--- src/rtl/m_irq_ctrl_if.sv ---
// m_irq_ctrl_if: register port and trap-handler request/ack bundle for m_irq_ctrl.
// Revision: 1.0
`default_nettype none

interface m_irq_ctrl_if;
  logic        bus_we;
  logic        bus_re;
  logic [1:0]  bus_addr;
  logic [63:0] bus_wdata;
  logic [63:0] bus_rdata;
  logic        bus_rvalid;
  logic        irq_en;
  logic [3:0]  irq_code;
  logic [63:0] irq_val;
  logic        irq_ack;

  modport master (
    output bus_we, bus_re, bus_addr, bus_wdata, irq_ack,
    input  bus_rdata, bus_rvalid, irq_en, irq_code, irq_val
  );

  modport slave (
    input  bus_we, bus_re, bus_addr, bus_wdata, irq_ack,
    output bus_rdata, bus_rvalid, irq_en, irq_code, irq_val
  );
endinterface

`default_nettype wire

--- src/rtl/m_irq_ctrl.sv ---
// m_irq_ctrl: machine timer, msip and ext_irq sync, arbitrated into a trap request.
// Revision: 1.0
`default_nettype none

module m_irq_ctrl #(
  parameter int TIMER_DIV   = 1,
  parameter int SYNC_STAGES = 2
) (
  input  logic              clk,
  input  logic              rst,
  input  logic              ext_irq,
  input  logic [63:0]       mie,
  input  logic              mstatus_mie,
  m_irq_ctrl_if.slave       bus,
  output logic [63:0]       mip,
  output logic [63:0]       mtime_o
);

  localparam logic [15:0] PRESC_MAX = 16'(TIMER_DIV - 1);
  localparam logic [3:0]  CODE_MSI  = 4'd3;
  localparam logic [3:0]  CODE_MTI  = 4'd7;
  localparam logic [3:0]  CODE_MEI  = 4'd11;

  typedef enum logic [1:0] {
    IDLE = 2'd0,
    REQ  = 2'd1,
    COOL = 2'd2
  } state_t;

  logic [63:0]            mtime;
  logic [63:0]            mtimecmp;
  logic                   msip;
  logic [15:0]            presc;
  logic [SYNC_STAGES-1:0] sync;
  state_t                 state;

  logic wr_msip, wr_cmp, wr_time;
  logic cand_mei, cand_msi, cand_mti, any_cand;
  logic latched_live;

  assign wr_msip = bus.bus_we && (bus.bus_addr == 2'd0);
  assign wr_cmp  = bus.bus_we && (bus.bus_addr == 2'd1);
  assign wr_time = bus.bus_we && (bus.bus_addr == 2'd2);

  assign mtime_o     = mtime;
  assign bus.irq_val = '0;

  always_ff @(posedge clk or posedge rst) begin
    if (rst) begin
      mtime          <= '0;
      mtimecmp       <= '1;
      msip           <= 1'b0;
      presc          <= '0;
      sync           <= '0;
      mip            <= '0;
      bus.bus_rdata  <= '0;
      bus.bus_rvalid <= 1'b0;
    end else begin
      sync <= {sync[SYNC_STAGES-2:0], ext_irq};

      // A software write to mtime takes precedence over the tick and restarts the prescaler.
      if (wr_time) begin
        mtime <= bus.bus_wdata;
        presc <= '0;
      end else if (presc == PRESC_MAX) begin
        mtime <= mtime + 64'd1;
        presc <= '0;
      end else begin
        presc <= presc + 16'd1;
      end

      if (wr_msip) msip     <= bus.bus_wdata[0];
      if (wr_cmp)  mtimecmp <= bus.bus_wdata;

      bus.bus_rvalid <= bus.bus_re;
      if (bus.bus_re) begin
        case (bus.bus_addr)
          2'd0:    bus.bus_rdata <= {63'b0, msip};
          2'd1:    bus.bus_rdata <= mtimecmp;
          2'd2:    bus.bus_rdata <= mtime;
          default: bus.bus_rdata <= '0;
        endcase
      end

      mip <= {52'b0, sync[SYNC_STAGES-1], 3'b0, (mtime >= mtimecmp), 3'b0, msip, 3'b0};
    end
  end

  assign cand_mei = mip[11] & mie[11] & mstatus_mie;
  assign cand_msi = mip[3]  & mie[3]  & mstatus_mie;
  assign cand_mti = mip[7]  & mie[7]  & mstatus_mie;
  assign any_cand = cand_mei | cand_msi | cand_mti;

  always_comb begin
    latched_live = 1'b0;
    case (bus.irq_code)
      CODE_MEI: latched_live = cand_mei;
      CODE_MSI: latched_live = cand_msi;
      CODE_MTI: latched_live = cand_mti;
      default:  latched_live = 1'b0;
    endcase
  end

  always_ff @(posedge clk or posedge rst) begin
    if (rst) begin
      state        <= IDLE;
      bus.irq_en   <= 1'b0;
      bus.irq_code <= '0;
    end else begin
      case (state)
        IDLE: begin
          if (any_cand) begin
            bus.irq_en   <= 1'b1;
            bus.irq_code <= cand_mei ? CODE_MEI : (cand_msi ? CODE_MSI : CODE_MTI);
            state        <= REQ;
          end
        end
        REQ: begin
          // Ack beats withdrawal; the latched code is never re-arbitrated while held.
          if (bus.irq_ack) begin
            bus.irq_en <= 1'b0;
            state      <= COOL;
          end else if (!latched_live) begin
            bus.irq_en <= 1'b0;
            state      <= IDLE;
          end
        end
        COOL: begin
          bus.irq_en <= 1'b0;
          state      <= IDLE;
        end
        default: begin
          bus.irq_en <= 1'b0;
          state      <= IDLE;
        end
      endcase
    end
  end

  logic unused_mie;
  assign unused_mie = ^{mie[63:12], mie[10:8], mie[6:4], mie[2:0]};

endmodule

`default_nettype wire
--- src/flat_wrapper.sv ---
// flat-port wrapper written by rule: the top's interface ports become plain ports
module m_irq_ctrl_flat 
#(
  parameter int TIMER_DIV   = 1,
  parameter int SYNC_STAGES = 2
)
  (clk, rst, ext_irq, mie, mstatus_mie, mip, mtime_o, bus_bus_we, bus_bus_re, bus_bus_addr, bus_bus_wdata, bus_irq_ack, bus_bus_rdata, bus_bus_rvalid, bus_irq_en, bus_irq_code, bus_irq_val);
  m_irq_ctrl_if bus_i ();
  input  logic clk;
  input  logic rst;
  input  logic ext_irq;
  input  logic [63:0] mie;
  input  logic mstatus_mie;
  output logic [63:0] mip;
  output logic [63:0] mtime_o;
  input wire logic [$bits(bus_i.bus_we)-1:0] bus_bus_we;
  input wire logic [$bits(bus_i.bus_re)-1:0] bus_bus_re;
  input wire logic [$bits(bus_i.bus_addr)-1:0] bus_bus_addr;
  input wire logic [$bits(bus_i.bus_wdata)-1:0] bus_bus_wdata;
  input wire logic [$bits(bus_i.irq_ack)-1:0] bus_irq_ack;
  output wire logic [$bits(bus_i.bus_rdata)-1:0] bus_bus_rdata;
  output wire logic [$bits(bus_i.bus_rvalid)-1:0] bus_bus_rvalid;
  output wire logic [$bits(bus_i.irq_en)-1:0] bus_irq_en;
  output wire logic [$bits(bus_i.irq_code)-1:0] bus_irq_code;
  output wire logic [$bits(bus_i.irq_val)-1:0] bus_irq_val;
  assign bus_i.bus_we = bus_bus_we;
  assign bus_i.bus_re = bus_bus_re;
  assign bus_i.bus_addr = bus_bus_addr;
  assign bus_i.bus_wdata = bus_bus_wdata;
  assign bus_i.irq_ack = bus_irq_ack;
  assign bus_bus_rdata = bus_i.bus_rdata;
  assign bus_bus_rvalid = bus_i.bus_rvalid;
  assign bus_irq_en = bus_i.irq_en;
  assign bus_irq_code = bus_i.irq_code;
  assign bus_irq_val = bus_i.irq_val;
  m_irq_ctrl #(.TIMER_DIV(TIMER_DIV), .SYNC_STAGES(SYNC_STAGES)) u_core (.clk(clk), .rst(rst), .ext_irq(ext_irq), .mie(mie), .mstatus_mie(mstatus_mie), .bus(bus_i), .mip(mip), .mtime_o(mtime_o));
endmodule
--- config.mk ---
export PLATFORM = asap7
export DESIGN_NAME = m_irq_ctrl_flat
export DESIGN_NICKNAME = d
export VERILOG_FILES = /design/src/rtl/m_irq_ctrl_if.sv /design/src/rtl/m_irq_ctrl.sv /design/src/flat_wrapper.sv
export SDC_FILE = /design/constraint.sdc
export NUM_CORES = 1
export LEC_CHECK = 0
export BUFFER_PORTS_ARGS = -buffer_cell BUFx2_ASAP7_75t_R
export CAP_MARGIN = 20
export CORE_MARGIN = 1
export CORE_UTILIZATION = 49
export CORNER = TC
export CTS_CLUSTER_DIAMETER = 50
export CTS_CLUSTER_SIZE = 24
export DETAILED_ROUTE_END_ITERATION = 10
export PLACE_DENSITY_LB_ADDON = 0.12
export SLEW_MARGIN = 20
export SYNTH_ARGS = -nofsm -noshare
export SYNTH_HDL_FRONTEND = slang
export SYNTH_SLANG_ARGS = --single-unit
--- constraint.sdc ---
# times in ps, capacitances in fF
create_clock -name clk -period 1140 [get_ports clk]
set_input_delay 171 -clock clk [delete_from_list [all_inputs] [get_ports clk]]
set_output_delay 171 -clock clk [all_outputs]
set_load 5 [all_outputs]
* Word level (Yosys, flattened, before mapping)
Index checks and enable logic that the tools add are counted.
** Storage, ports and cells
- Register bits after elaboration :: 222
- Input port bits :: 137
- Word-level logic and storage cells :: 55
** Cells by class
- Add/sub/neg operators :: 2
- Magnitude comparators :: 1
- Eq/ne operators :: 8
- Muxes and demuxes :: 16
- Bitwise gates (word level) :: 8
- Reductions and logical operators :: 9
** Operator list (count)
- 64-bit one-hot mux with 3 select lines :: 1
- 64-bit 2-to-1 mux :: 2
- 64-bit by 1-bit adder with 64-bit output (second input constant) :: 1
- 64-bit >= comparator :: 1
- 16-bit 2-to-1 mux :: 2
- 16-bit by 1-bit adder with 16-bit output (second input constant) :: 1
- 16-bit logical NOT :: 1
- 1-bit bitwise AND :: 6
- 2-bit 2-to-1 mux :: 3
- 2-bit by 1-bit == test with 1-bit output (second input constant) :: 2
- 4-bit by 2-bit == test with 1-bit output (second input constant) :: 1
- 4-bit by 3-bit == test with 1-bit output (second input constant) :: 1
- 4-bit == test (second input constant) :: 1
- 2-bit logical NOT :: 2
- 4-bit 2-to-1 mux :: 1
- 2-bit one-hot mux with 2 select lines :: 1
- 2-bit AND reduction :: 2
- 1-bit logical AND :: 3
- 1-bit 2-to-1 mux :: 3
- 3-bit 2-to-1 mux :: 1
- 3-bit inequality test (second input constant) :: 1
- 1-bit one-hot mux with 3 select lines :: 1
- 2-bit == test (second input constant) :: 1
- 2-bit by 1-bit inequality test with 1-bit output (second input constant) :: 1
- 3 further kinds :: 4

* Logic depth before layout (Yosys ltp)
Gate-level depths: netlist of the first run.
- Word-level depth :: 6
- Gate-level depth with buffers :: 9

* Least setup slack after synthesis of the first run
No wires, ideal clock.
- Kind :: flip-flop to flip-flop
- Start point :: register u_core.mtime[1], in the netlist u_core.mtime_o[1]
- End point :: register u_core.mtime[56], in the netlist u_core.mtime_o[56]
- Arrival time :: 390.9 ps
- Required time :: 1131.6 ps
- Slack :: 740.7 ps
- Stages on the path, launching flop included :: 9
- Path buffers :: 1
- Path through :: DFFASRHQNx1 OR4x1 OR5x1 OR4x1 BUFx6f OR3x2 OR5x1 XNOR2x1 AO21x2
** On the way
- Longest elaborated chain between the ends :: 3
** RTL lines
- start, declared :: RTL line m_irq_ctrl.sv:30 : logic [63:0] mtime;
- start signal, assigned :: RTL line m_irq_ctrl.sv:63 : mtime <= bus.bus_wdata;
- start signal, assigned :: RTL line m_irq_ctrl.sv:66 : mtime <= mtime + 64'd1;
- 64-bit by 1-bit adder with 64-bit output :: RTL line m_irq_ctrl.sv:66
- 64-bit 2-to-1 mux :: RTL line m_irq_ctrl.sv:65 : end else if (presc == PRESC_MAX) begin
- 64-bit 2-to-1 mux :: RTL line m_irq_ctrl.sv:62 : if (wr_time) begin
Every way passes these cells. The select of a mux whose other input is x is not followed.
A chain may end at the register's enable or synchronous reset.

* Worst setup path in the final report of the first run
- Start point :: input bus_bus_addr[0]
- End point :: register u_core.mtime[52], in the netlist u_core.mtime_o[52]
** On the way
- Longest elaborated chain between the ends :: 3
** RTL lines
- start, declared :: RTL line flat_wrapper.sv:18 : input wire logic [$bits(bus_i.bus_addr)-1:0] bus_bus_addr;
- 2-bit == test (*) :: RTL line m_irq_ctrl.sv:43 : assign wr_time = bus.bus_we && (bus.bus_addr == 2'd2);
- 1-bit logical AND (*) :: RTL line m_irq_ctrl.sv:43
- 64-bit 2-to-1 mux / 2-bit nonzero test (equally long branches)
Every way passes the cells marked *; elsewhere a longest branch is shown, timed or not.

==> results of run 1 <==
## where the power goes
group	switching, uW	internal, uW	leakage (uW)
sequential	46.8	234	0.0388
combinational	146	114	0.0976
clock	72.5	36.9	0.00316
total	266	385	0.140
## area by class of cell
class                      count  area, um^2  share of cell area (%)
tie                          345        15.1                    6.90
multi-input combinational    825        89.3                    40.9
tap                          146        4.26                    1.95
sequential                   220        83.4                    38.2
timing repair buffer         226        17.3                    7.90
inverter                     153        6.77                    3.09
clock inverter                 1       0.437                   0.200
clock buffer                  13        2.06                   0.941
## cells in the mapped netlist, types with 2 or more instances
cell type	instances	area share (%)
AND5x1	4	0.24
AND4x1	7	0.37
AOI21x1	69	4.1
BUFx2	194	7.3
AO221x1	3	0.23
DFFASRHQNx1	220	43
AO21x1	81	3.7
OA21x2	76	4.0
AND3x1	33	1.5
AND2x2	65	2.9
NOR2x1	12	0.54
AOI22x1	9	0.68
OAI21x1	16	0.96
OA211x2	80	4.8
OR3x1	94	4.2
AOI221x1	6	0.63
OR2x2	22	0.99
INVx1	153	3.5
NAND2x1	79	3.6
AOI211x1	3	0.27
AO22x1	17	1.2
OR4x1	25	1.3
BUFx3	2	0.090
MAJx2	12	0.81
OA31x2	2	0.23
XNOR2x2	75	6.2
XOR2x2	3	0.25
OR5x1	15	0.90
XNOR2x1	10	0.90
## kinds of logic (layout without fill, tap and decap cells)
group	after synthesis	after routing	synth area share, %
AOI/OAI and AO/OA	367	367	21.2
xor gates and xnor gates	88	88	7.35
adders and majority gates	12	12	0.812
buffers and inverters	350	393	10.9
DFF	220	220	43.0
other	2	345	0.0451
and+or+nand+nor	358	358	16.7
## through the flow
stage | cells | util, % | instance area, um^2 | setup slack, ps | hold slack (ps)
floorplan | 1740 | - | 209 | 25.1 | 46.6
finish | 1929 | 56.0 | 219 | 506 | 45.4
global route | 1929 | 56.0 | 219 | 485 | 46.8
global placement | 1914 | 55.2 | 216 | 405 | 48.7
detailed placement | 1914 | 55.2 | 216 | 401 | 47.8
CTS | 1928 | 55.8 | 218 | 501 | 46.6
## worst max-delay path: cells and delay by family
kind,cells,cell delay (ps)
compound gates,1,17
buf+inv,5,255
simple gates,3,245
## final timing paths
| check | startpoint | to | cells past startpoint |
|---|---|---|---|
| setup / recovery | bus_bus_addr[0] | u_core.mtime_o[52]$_DFFE_PP0P_ | 9 |
| hold / removal | u_core.sync[1]$_DFF_PP0_ | u_core.mip[11]$_DFF_PP0_ | 1 |
| max in group asynchronous | rst | u_core.mtimecmp[57]$_DFFE_PP1P_ | 4 |
| hold reg to reg | u_core.sync[1]$_DFF_PP0_ | u_core.mip[11]$_DFF_PP0_ | 1 |
| min in group asynchronous | rst | u_core.sync[0]$_DFF_PP0_ | 2 |
| setup reg to reg | u_core.mtime_o[1]$_DFFE_PP0P_ | u_core.mtime_o[51]$_DFFE_PP0P_ | 7 |
## per-layer routing
layer	vias to the layer above	global-route usage (%)	routed length, um
M1	5019	-	-
M2	7859	26.3	1640
M3	1021	23.1	2260
M4	218	3.46	536
M5	0	2.49	180
M6	0	0	0
M7	-	0	0
## registers in the layout, summed over array words and instances, names as in the netlist
name                   cells
u_core.bus.bus_rdata      64
u_core.mtime_o            64
u_core.mtimecmp           64
u_core.presc              16
u_core.bus.irq_code        3
u_core.mip                 3
u_core.state               2
u_core.sync                2
u_core.bus.bus_rvalid      1
u_core.msip                1
==> impl_metrics.json, run 1 <==
{
  "final_cell_mix": "DFFASRHQNx1 (220), TIEHIx1 (220), BUFx2 (212)",
  "synth_cells": 1397,
  "firstDrtPassIters": 4,
  "powerDensity_nw_per_um2": 2980,
  "rows": 73,
  "crit_path_end_kind": "flip-flop",
  "fillCellCount": 2164,
  "ys_seq_area_share_pct": 43.0,
  "finalSetupViolCount": 0,
  "drive_gt1_share_pct": 32.6,
  "setup_tns_ps": 0,
  "path_cells": "BUFx2 -> BUFx3 -> INVx1 -> NAND2x1 -> INVx1 -> NAND2x1 -> BUFx10 -> AND3x1 -> AO21x1",
  "fin_crit_sh_pct": 55.6,
  "synthToLayoutAreaGrowth_pct": 12.7,
  "first_iter_violations": 242,
  "ys_ff_latch": 220,
  "cp_max_fo": 55,
  "die_h_um": 21.9,
  "drc_errors": 0,
  "ys.flop_type": "DFFASRHQNx1",
  "final_nets": 1921,
  "ios": 399,
  "max-vdd-ir-drop_mv": 0.985,
  "place.port_buffers": 212,
  "critPathSlowestCell": "NAND2x1",
  "p_total_uw": 650,
  "grt_max_degree": 130,
  "layout_min_cycle_time_ps": 634,
  "start_util_pct": 49.7,
  "p_leak_uw": 0.140,
  "cts_made_buffers": 13,
  "dp_hpwl_um": 3250,
  "holdBufCountCts": 0,
  "num_vias": 14100,
  "cts_root_buf": "BUFx4",
  "slew_viol_final": 0,
  "outcome": "completed",
  "rsz0062_at_grt": "no",
  "coreArea_um2": 391,
  "grt_use_total_pct": 11.3,
  "yosys_warnings": 1,
  "slew-limit-headroom_pct": 28.2,
  "hp-class": "flip-flop to flip-flop",
  "yosysUniqueCellTypes": 39,
  "fin_skew_ps": 9.22,
  "gp_congestion": 0.559,
  "slowest_delay_ps": 121,
  "dieArea_um2": 479,
  "viasPerCell": 7.32,
  "max-cap-violations": 0,
  "clkTransAtPathRegs_ps": 25,
  "hold_viol": 0,
  "clockBufferDepth": 3,
  "fmax_ghz": 1.58,
  "post_cts_resized": 0,
  "grt_pass1_wl_um": 7030,
  "critPathLaunchType": "input port",
  "critical_path_class": "input port to flip-flop",
  "antennaDiodeCount": 0,
  "antenna_left": 0,
  "syn_avg_cell_area_um2": 0.139,
  "tritoncts": "done",
  "worstMarginPinSlew_ps": 230,
  "worstPathArrival_ps": 705,
  "clock_latency_ps": 93,
  "grt_pass1_vias": 12700,
  "ff2ff_setup_slack_ps": 644,
  "cts_setup_buffers": 0,
  "die_w_um": 21.9,
  "synth_area_um2": 194,
  "wire_per_inst_um": 2.39,
  "cts_sinks": 220,
  "cts-htree-levels": 1,
  "grt_overflow_total": 0,
  "async_flop_share_pct": 100,
  "required_ps": 1211,
  "wl_um": 4620
}
Note: power is estimated with default switching activity, not from simulation.
==> run 2: changes to the inputs <==
clock period = 560 ps   (was 1140 ps; I/O delays follow)
==> run 2 against run 1 <==
- critical path depth shrank 2
- via count grew 1.2%
- global-route usage is essentially flat
- routed wire length grew 1.7%
- worst setup slack lost 420 ps
- sequential power grew 100%
- register-to-register slack lost 550 ps
- combinational power grew 110%
- die area is the same
- critical endpoint is now u_core.mtime_o[51]$_DFFE_PP0P_
- highest routed layer unchanged
==> impl_metrics.json, run 2 (synthesis gave the netlist of run 1 again) <==
{
  "multi_input_area_um2": 89.3,
  "drc_errors": 0,
  "firstDrtPassIters": 4,
  "hold_viol": 0,
  "first_iter_violations": 288,
  "cts_sinks": 220,
  "p_int_uw": 784,
  "grt_pass1_vias": 12700,
  "die_h_um": 21.9,
  "viasPerCell": 7.37,
  "final_cell_mix": "DFFASRHQNx1 (220), TIEHIx1 (220), BUFx2 (214)",
  "place.port_buffers": 212,
  "clock_latency_ps": 91,
  "post_cts_resized": 0,
  "fmax_ghz": 2.13,
  "whs_path_depth": 2,
  "outcome": "completed",
  "grt_overflow_total": 0,
  "final_cell_area_um2": 220,
  "max-vdd-ir-drop_mv": 1.95,
  "power.switching_uw": 543,
  "die_w_um": 21.9,
  "num_vias": 14300,
  "grt_pass1_wl_um": 7010,
  "wire_per_inst_um": 2.42,
  "gp_congestion": 0.585,
  "slew-limit-headroom_pct": 43.4,
  "ff2ff_path_depth": 7,
  "dieArea_um2": 479,
  "hold_path_end": "u_core.sync[0]$_DFF_PP0_",
  "hp-class": "input port to flip-flop",
  "start_util_pct": 49.7,
  "layout_min_cycle_time_ps": 469,
  "synthToLayoutAreaGrowth_pct": 13.4,
  "finalSetupViolCount": 0,
  "powerDensity_nw_per_um2": 6040,
  "cp_max_fo": 11,
  "power_frac_seq_pct": 43.0,
  "ios": 399,
  "final_nets": 1930,
  "required_ps": 630,
  "antenna_left": 0,
  "clockBufferDepth": 3,
  "holdCritStartpoint": "ext_irq",
  "coreArea_um2": 391,
  "layout_setup_ws_ps": 91.0,
  "wl_um": 4690,
  "grt_max_degree": 100,
  "cts_root_buf": "BUFx4",
  "register_area_um2": 83.4,
  "pwr-share-comb_pct": 40.2,
  "critical_path_class": "flip-flop to flip-flop",
  "grt_use_total_pct": 11.3,
  "rows": 73,
  "fin_crit_sh_pct": 83.7,
  "reg2reg_to": "u_core.mtime_o[51]$_DFFE_PP0P_",
  "dpl-instance-area_um2": 216,
  "switching_share_pct": 40.9,
  "cts_made_buffers": 13,
  "p_leak_uw": 0.142,
  "worstMarginPinSlew_ps": 181,
  "drive_gt1_share_pct": 33.0,
  "setup_tns_ps": 0,
  "rsz0062_at_grt": "no",
  "pre_cts_ws_ps": 89.1,
  "crit_path_end_kind": "flip-flop",
  "fillCellCount": 2255,
  "dp_hpwl_um": 3330,
  "critPathLaunchType": "flip-flop",
  "power_frac_clock_pct": 16.8,
  "max-cap-violations": 0,
  "ff2ff_setup_slack_ps": 91,
  "r2r_start": "u_core.mtime_o[1]$_DFFE_PP0P_",
  "fin_skew_ps": 8.83,
  "worstPathArrival_ps": 539,
  "slew_viol_final": 0,
  "antennaDiodeCount": 0,
  "tritoncts": "done",
  "cts-htree-levels": 1,
  "clkTransAtPathRegs_ps": 27
}
==> run 2: cell count changes in the layout (fill, tap and decap cells not counted) <==
cell / delta
BUFx6f: +4
INVx4: -1
BUFx10: -1
BUFx3: +2
INVx8: +1
BUFx2: +2
BUFx16f: +2
==> run 2: through the flow <==
stage               total power, uW  instances  hold WS [ps]  utilization, %
finish                         1330       1938          10.5            56.3
global route                   1370       1938          2.82            56.3
CTS                            1330       1934          6.16            56.0
detailed placement             1110       1919          48.2            55.4
global placement               1110       1919          47.5            55.4
floorplan                      1020       1740          46.6               -
==> run 2: repair_timing <==
item / CTS / global route
endpoints found under the setup margin: 0 / 0
setup buffers: 0 / 0
hold endpoints to repair: 1 / 8
hold buffers: 1 / 1
==> run 2: worst max-delay path by stage <==
stage                                             start                         endpoint  slack (ps)  depth (start not counted)
after floorplan                                     rst   u_core.mtimecmp[0]$_DFFE_PP1P_           2                          1
after global placement                  bus_bus_addr[0]  u_core.mtimecmp[10]$_DFFE_PP1P_          92                          7
after detailed placement                bus_bus_addr[0]  u_core.mtimecmp[10]$_DFFE_PP1P_          89                          7
after CTS                 u_core.mtime_o[1]$_DFFE_PP0P_   u_core.mtime_o[51]$_DFFE_PP0P_          96                          7
after global routing      u_core.mtime_o[1]$_DFFE_PP0P_   u_core.mtime_o[51]$_DFFE_PP0P_          83                          7
final                     u_core.mtime_o[1]$_DFFE_PP0P_   u_core.mtime_o[51]$_DFFE_PP0P_          91                          7
==> run 2: final cells by class <==
cell class,instances,share of cell area (%)
multi-input combinational,825,40.6
sequential,220,37.9
timing repair buffer,235,8.46
tie,345,6.86
inverter,153,3.10
tap,146,1.94
clock buffer,13,0.935
clock inverter,1,0.199
==> run 2: power by group through the flow <==
stage / registers (uW) / logic [uW] / clock network (uW)
after floorplan: 565 / 454 / 0
after global placement: 581 / 527 / 0
after detailed placement: 582 / 530 / 0
after CTS: 571 / 532 / 225
after global routing: 577 / 556 / 238
final: 572 / 534 / 223
==> run 2: routing by layer <==
metal / GRT usage (%) / vias up / routed length [um]
M1: - / 5036 / -
M2: 27.5 / 8033 / 1760
M3: 23.2 / 1013 / 2280
M4: 2.50 / 206 / 481
M5: 2.33 / 0 / 173
M6: 0 / 0 / 0
M7: 0 / - / 0
==> run 2: worst max-delay path, cell delays in order, from the launching register on <==
cell and delay (ps):
DFFASRHQNx1 81, OR4x1 60, OR5x1 63, OR4x1 48
OR4x1 82, OR5x1 60, XNOR2x2 31, AO21x1 19
==> run 3: changes to the inputs <==
CORE_UTILIZATION = 55   (was 49)
clock period = 460 ps   (was 560 ps; I/O delays follow)
==> run 3 against run 2 <==
- global-route usage grew 0.79 points
- clock skew shrank 1.2 ps
- worst setup slack worse by 58 ps
- sequential power rose by 21%
- via count rose by 1.9%
- power rose by 22%
- fmax rose by 9.8%
- critical path depth is 1 higher
==> impl_metrics.json, run 3 (synthesis gave the netlist of run 1 again) <==
{
  "ios": 399,
  "first_iter_violations": 335,
  "grt_max_degree": 74,
  "gp_congestion": 0.570,
  "worstMarginPinSlew_ps": 204,
  "powerDensity_nw_per_um2": 7230,
  "wire_per_inst_um": 2.21,
  "final_nets": 2005,
  "grt_pass1_wl_um": 6880,
  "slew-limit-headroom_pct": 36.2,
  "post_cts_resized": 0,
  "wl_m2_um": 1510,
  "r2r_start": "u_core.mtime_o[3]$_DFFE_PP0P_",
  "required_ps": 532,
  "dpl-instance-area_um2": 217,
  "grt_overflow_total": 0,
  "slew_viol_final": 0,
  "holdBufCountCts": 65,
  "rows": 69,
  "max-vdd-ir-drop_mv": 2.53,
  "switching_share_pct": 40.5,
  "antenna_left": 0,
  "clock_latency_ps": 92,
  "critPathLaunchType": "flip-flop",
  "top_layer": "M5",
  "reg2reg_to": "u_core.mtime_o[53]$_DFFE_PP0P_",
  "drive_gt1_share_pct": 35.7,
  "fin_skew_ps": 7.61,
  "wl_um": 4430,
  "grt_use_total_pct": 12.1,
  "antennaDiodeCount": 0,
  "dp_hpwl_um": 3160,
  "power.switching_uw": 658,
  "start_util_pct": 55.6,
  "grt_pass1_vias": 13400,
  "dieArea_um2": 432,
  "finalSetupViolCount": 0,
  "cts_setup_buffers": 0,
  "tritoncts": "done",
  "crit_path_end_kind": "flip-flop",
  "final_cell_mix": "BUFx2 (280), DFFASRHQNx1 (220), TIEHIx1 (220)",
  "rsz0062_at_grt": "no",
  "layout_min_cycle_time_ps": 427,
  "coreArea_um2": 349,
  "cts_sinks": 220,
  "hold_viol": 0,
  "worstPathArrival_ps": 499,
  "m4_length_um": 558,
  "power_frac_clock_pct": 16.6,
  "synthToLayoutAreaGrowth_pct": 15.7,
  "ff2ff_path_depth": 8,
  "num_vias": 14600,
  "cts_made_buffers": 13,
  "clockBufferDepth": 3,
  "hp-class": "input port to asynchronous set/reset pin",
  "p_int_uw": 966,
  "place.port_buffers": 212,
  "ff2ff_setup_slack_ps": 33,
  "power_frac_seq_pct": 42.6,
  "setup_tns_ps": 0,
  "fmax_ghz": 2.34,
  "cts_root_buf": "BUFx4",
  "outcome": "completed",
  "clkTransAtPathRegs_ps": 26,
  "max-cap-violations": 0,
  "pwr-share-comb_pct": 40.8,
  "die_w_um": 20.8,
  "p_leak_uw": 0.146,
  "final_cell_area_um2": 225,
  "viasPerCell": 7.26,
  "wl_m3_um": 2170,
  "cts-htree-levels": 1,
  "drc_errors": 0,
  "fin_crit_sh_pct": 92.8,
  "layout_commonest_cell": "BUFx2",
  "firstDrtPassIters": 4,
  "critical_path_class": "flip-flop to flip-flop",
  "die_h_um": 20.8,
  "cp_max_fo": 9
}
[run 3: how the worst max path moves through the flow]
stage	from	endpoint	slack, ps	cells past startpoint
6_report	u_core.mtime_o[3]$_DFFE_PP0P_	u_core.mtime_o[53]$_DFFE_PP0P_	33	8
2_1_floorplan	u_core.mtime_o[1]$_DFFE_PP0P_	u_core.mtime_o[56]$_DFFE_PP0P_	61	8
3_5_place_dp	u_core.mtime_o[3]$_DFFE_PP0P_	u_core.mtime_o[53]$_DFFE_PP0P_	44	8
4_1_cts	u_core.mtime_o[3]$_DFFE_PP0P_	u_core.mtime_o[49]$_DFFE_PP0P_	36	8
5_1_grt	u_core.mtime_o[3]$_DFFE_PP0P_	u_core.mtime_o[53]$_DFFE_PP0P_	22	8
3_3_place_gp	u_core.mtime_o[3]$_DFFE_PP0P_	u_core.mtime_o[49]$_DFFE_PP0P_	46	8
[run 3: cell type report]
type,count,area (um^2)
Timing Repair Buffer,310,23.4
Tap cell,138,4.02
Clock buffer,13,2.06
Tie cell,345,15.1
Sequential cell,220,83.4
Clock inverter,1,0.437
Multi-Input combinational cell,825,89.3
Inverter,153,6.79
Fill cell,1942,125
[run 3: through the flow]
step                std cells  worst slack (ps)  hold WS, ps  total power, uW  util [%]
global route             2005              22.4         2.08             1680      64.3
finish                   2005              33.0         5.38             1620      64.3
detailed placement       1923              43.7         47.5             1360      62.2
global placement         1923              46.2         47.1             1350      62.2
floorplan                1740              60.7         46.6             1240         -
CTS                      2002              36.3        0.163             1630      64.2
[run 3: power groups by stage]
stage	combinational, uW	clock [uW]	sequential (uW)
floorplan	553	0	687
global placement	646	0	703
detailed placement	651	0	705
CTS	663	272	691
global route	692	286	699
finish	663	269	692
[run 3: routing by layer]
layer  vias up  GRT usage, %
M7           -             0
M6           0             0
M1        5187             -
M2        7988          28.3
M3        1145          25.1
M4         235          3.13
M5           0          2.91
[run 3: worst max-delay path, cell delays in order, from the launching register on]
cell and delay (ps):
DFFASRHQNx1 76, OR4x1 58, OR5x1 63, OR4x1 52
OR4x1 48, BUFx3 32, OR3x1 40, XNOR2x1 15
AO21x1 21
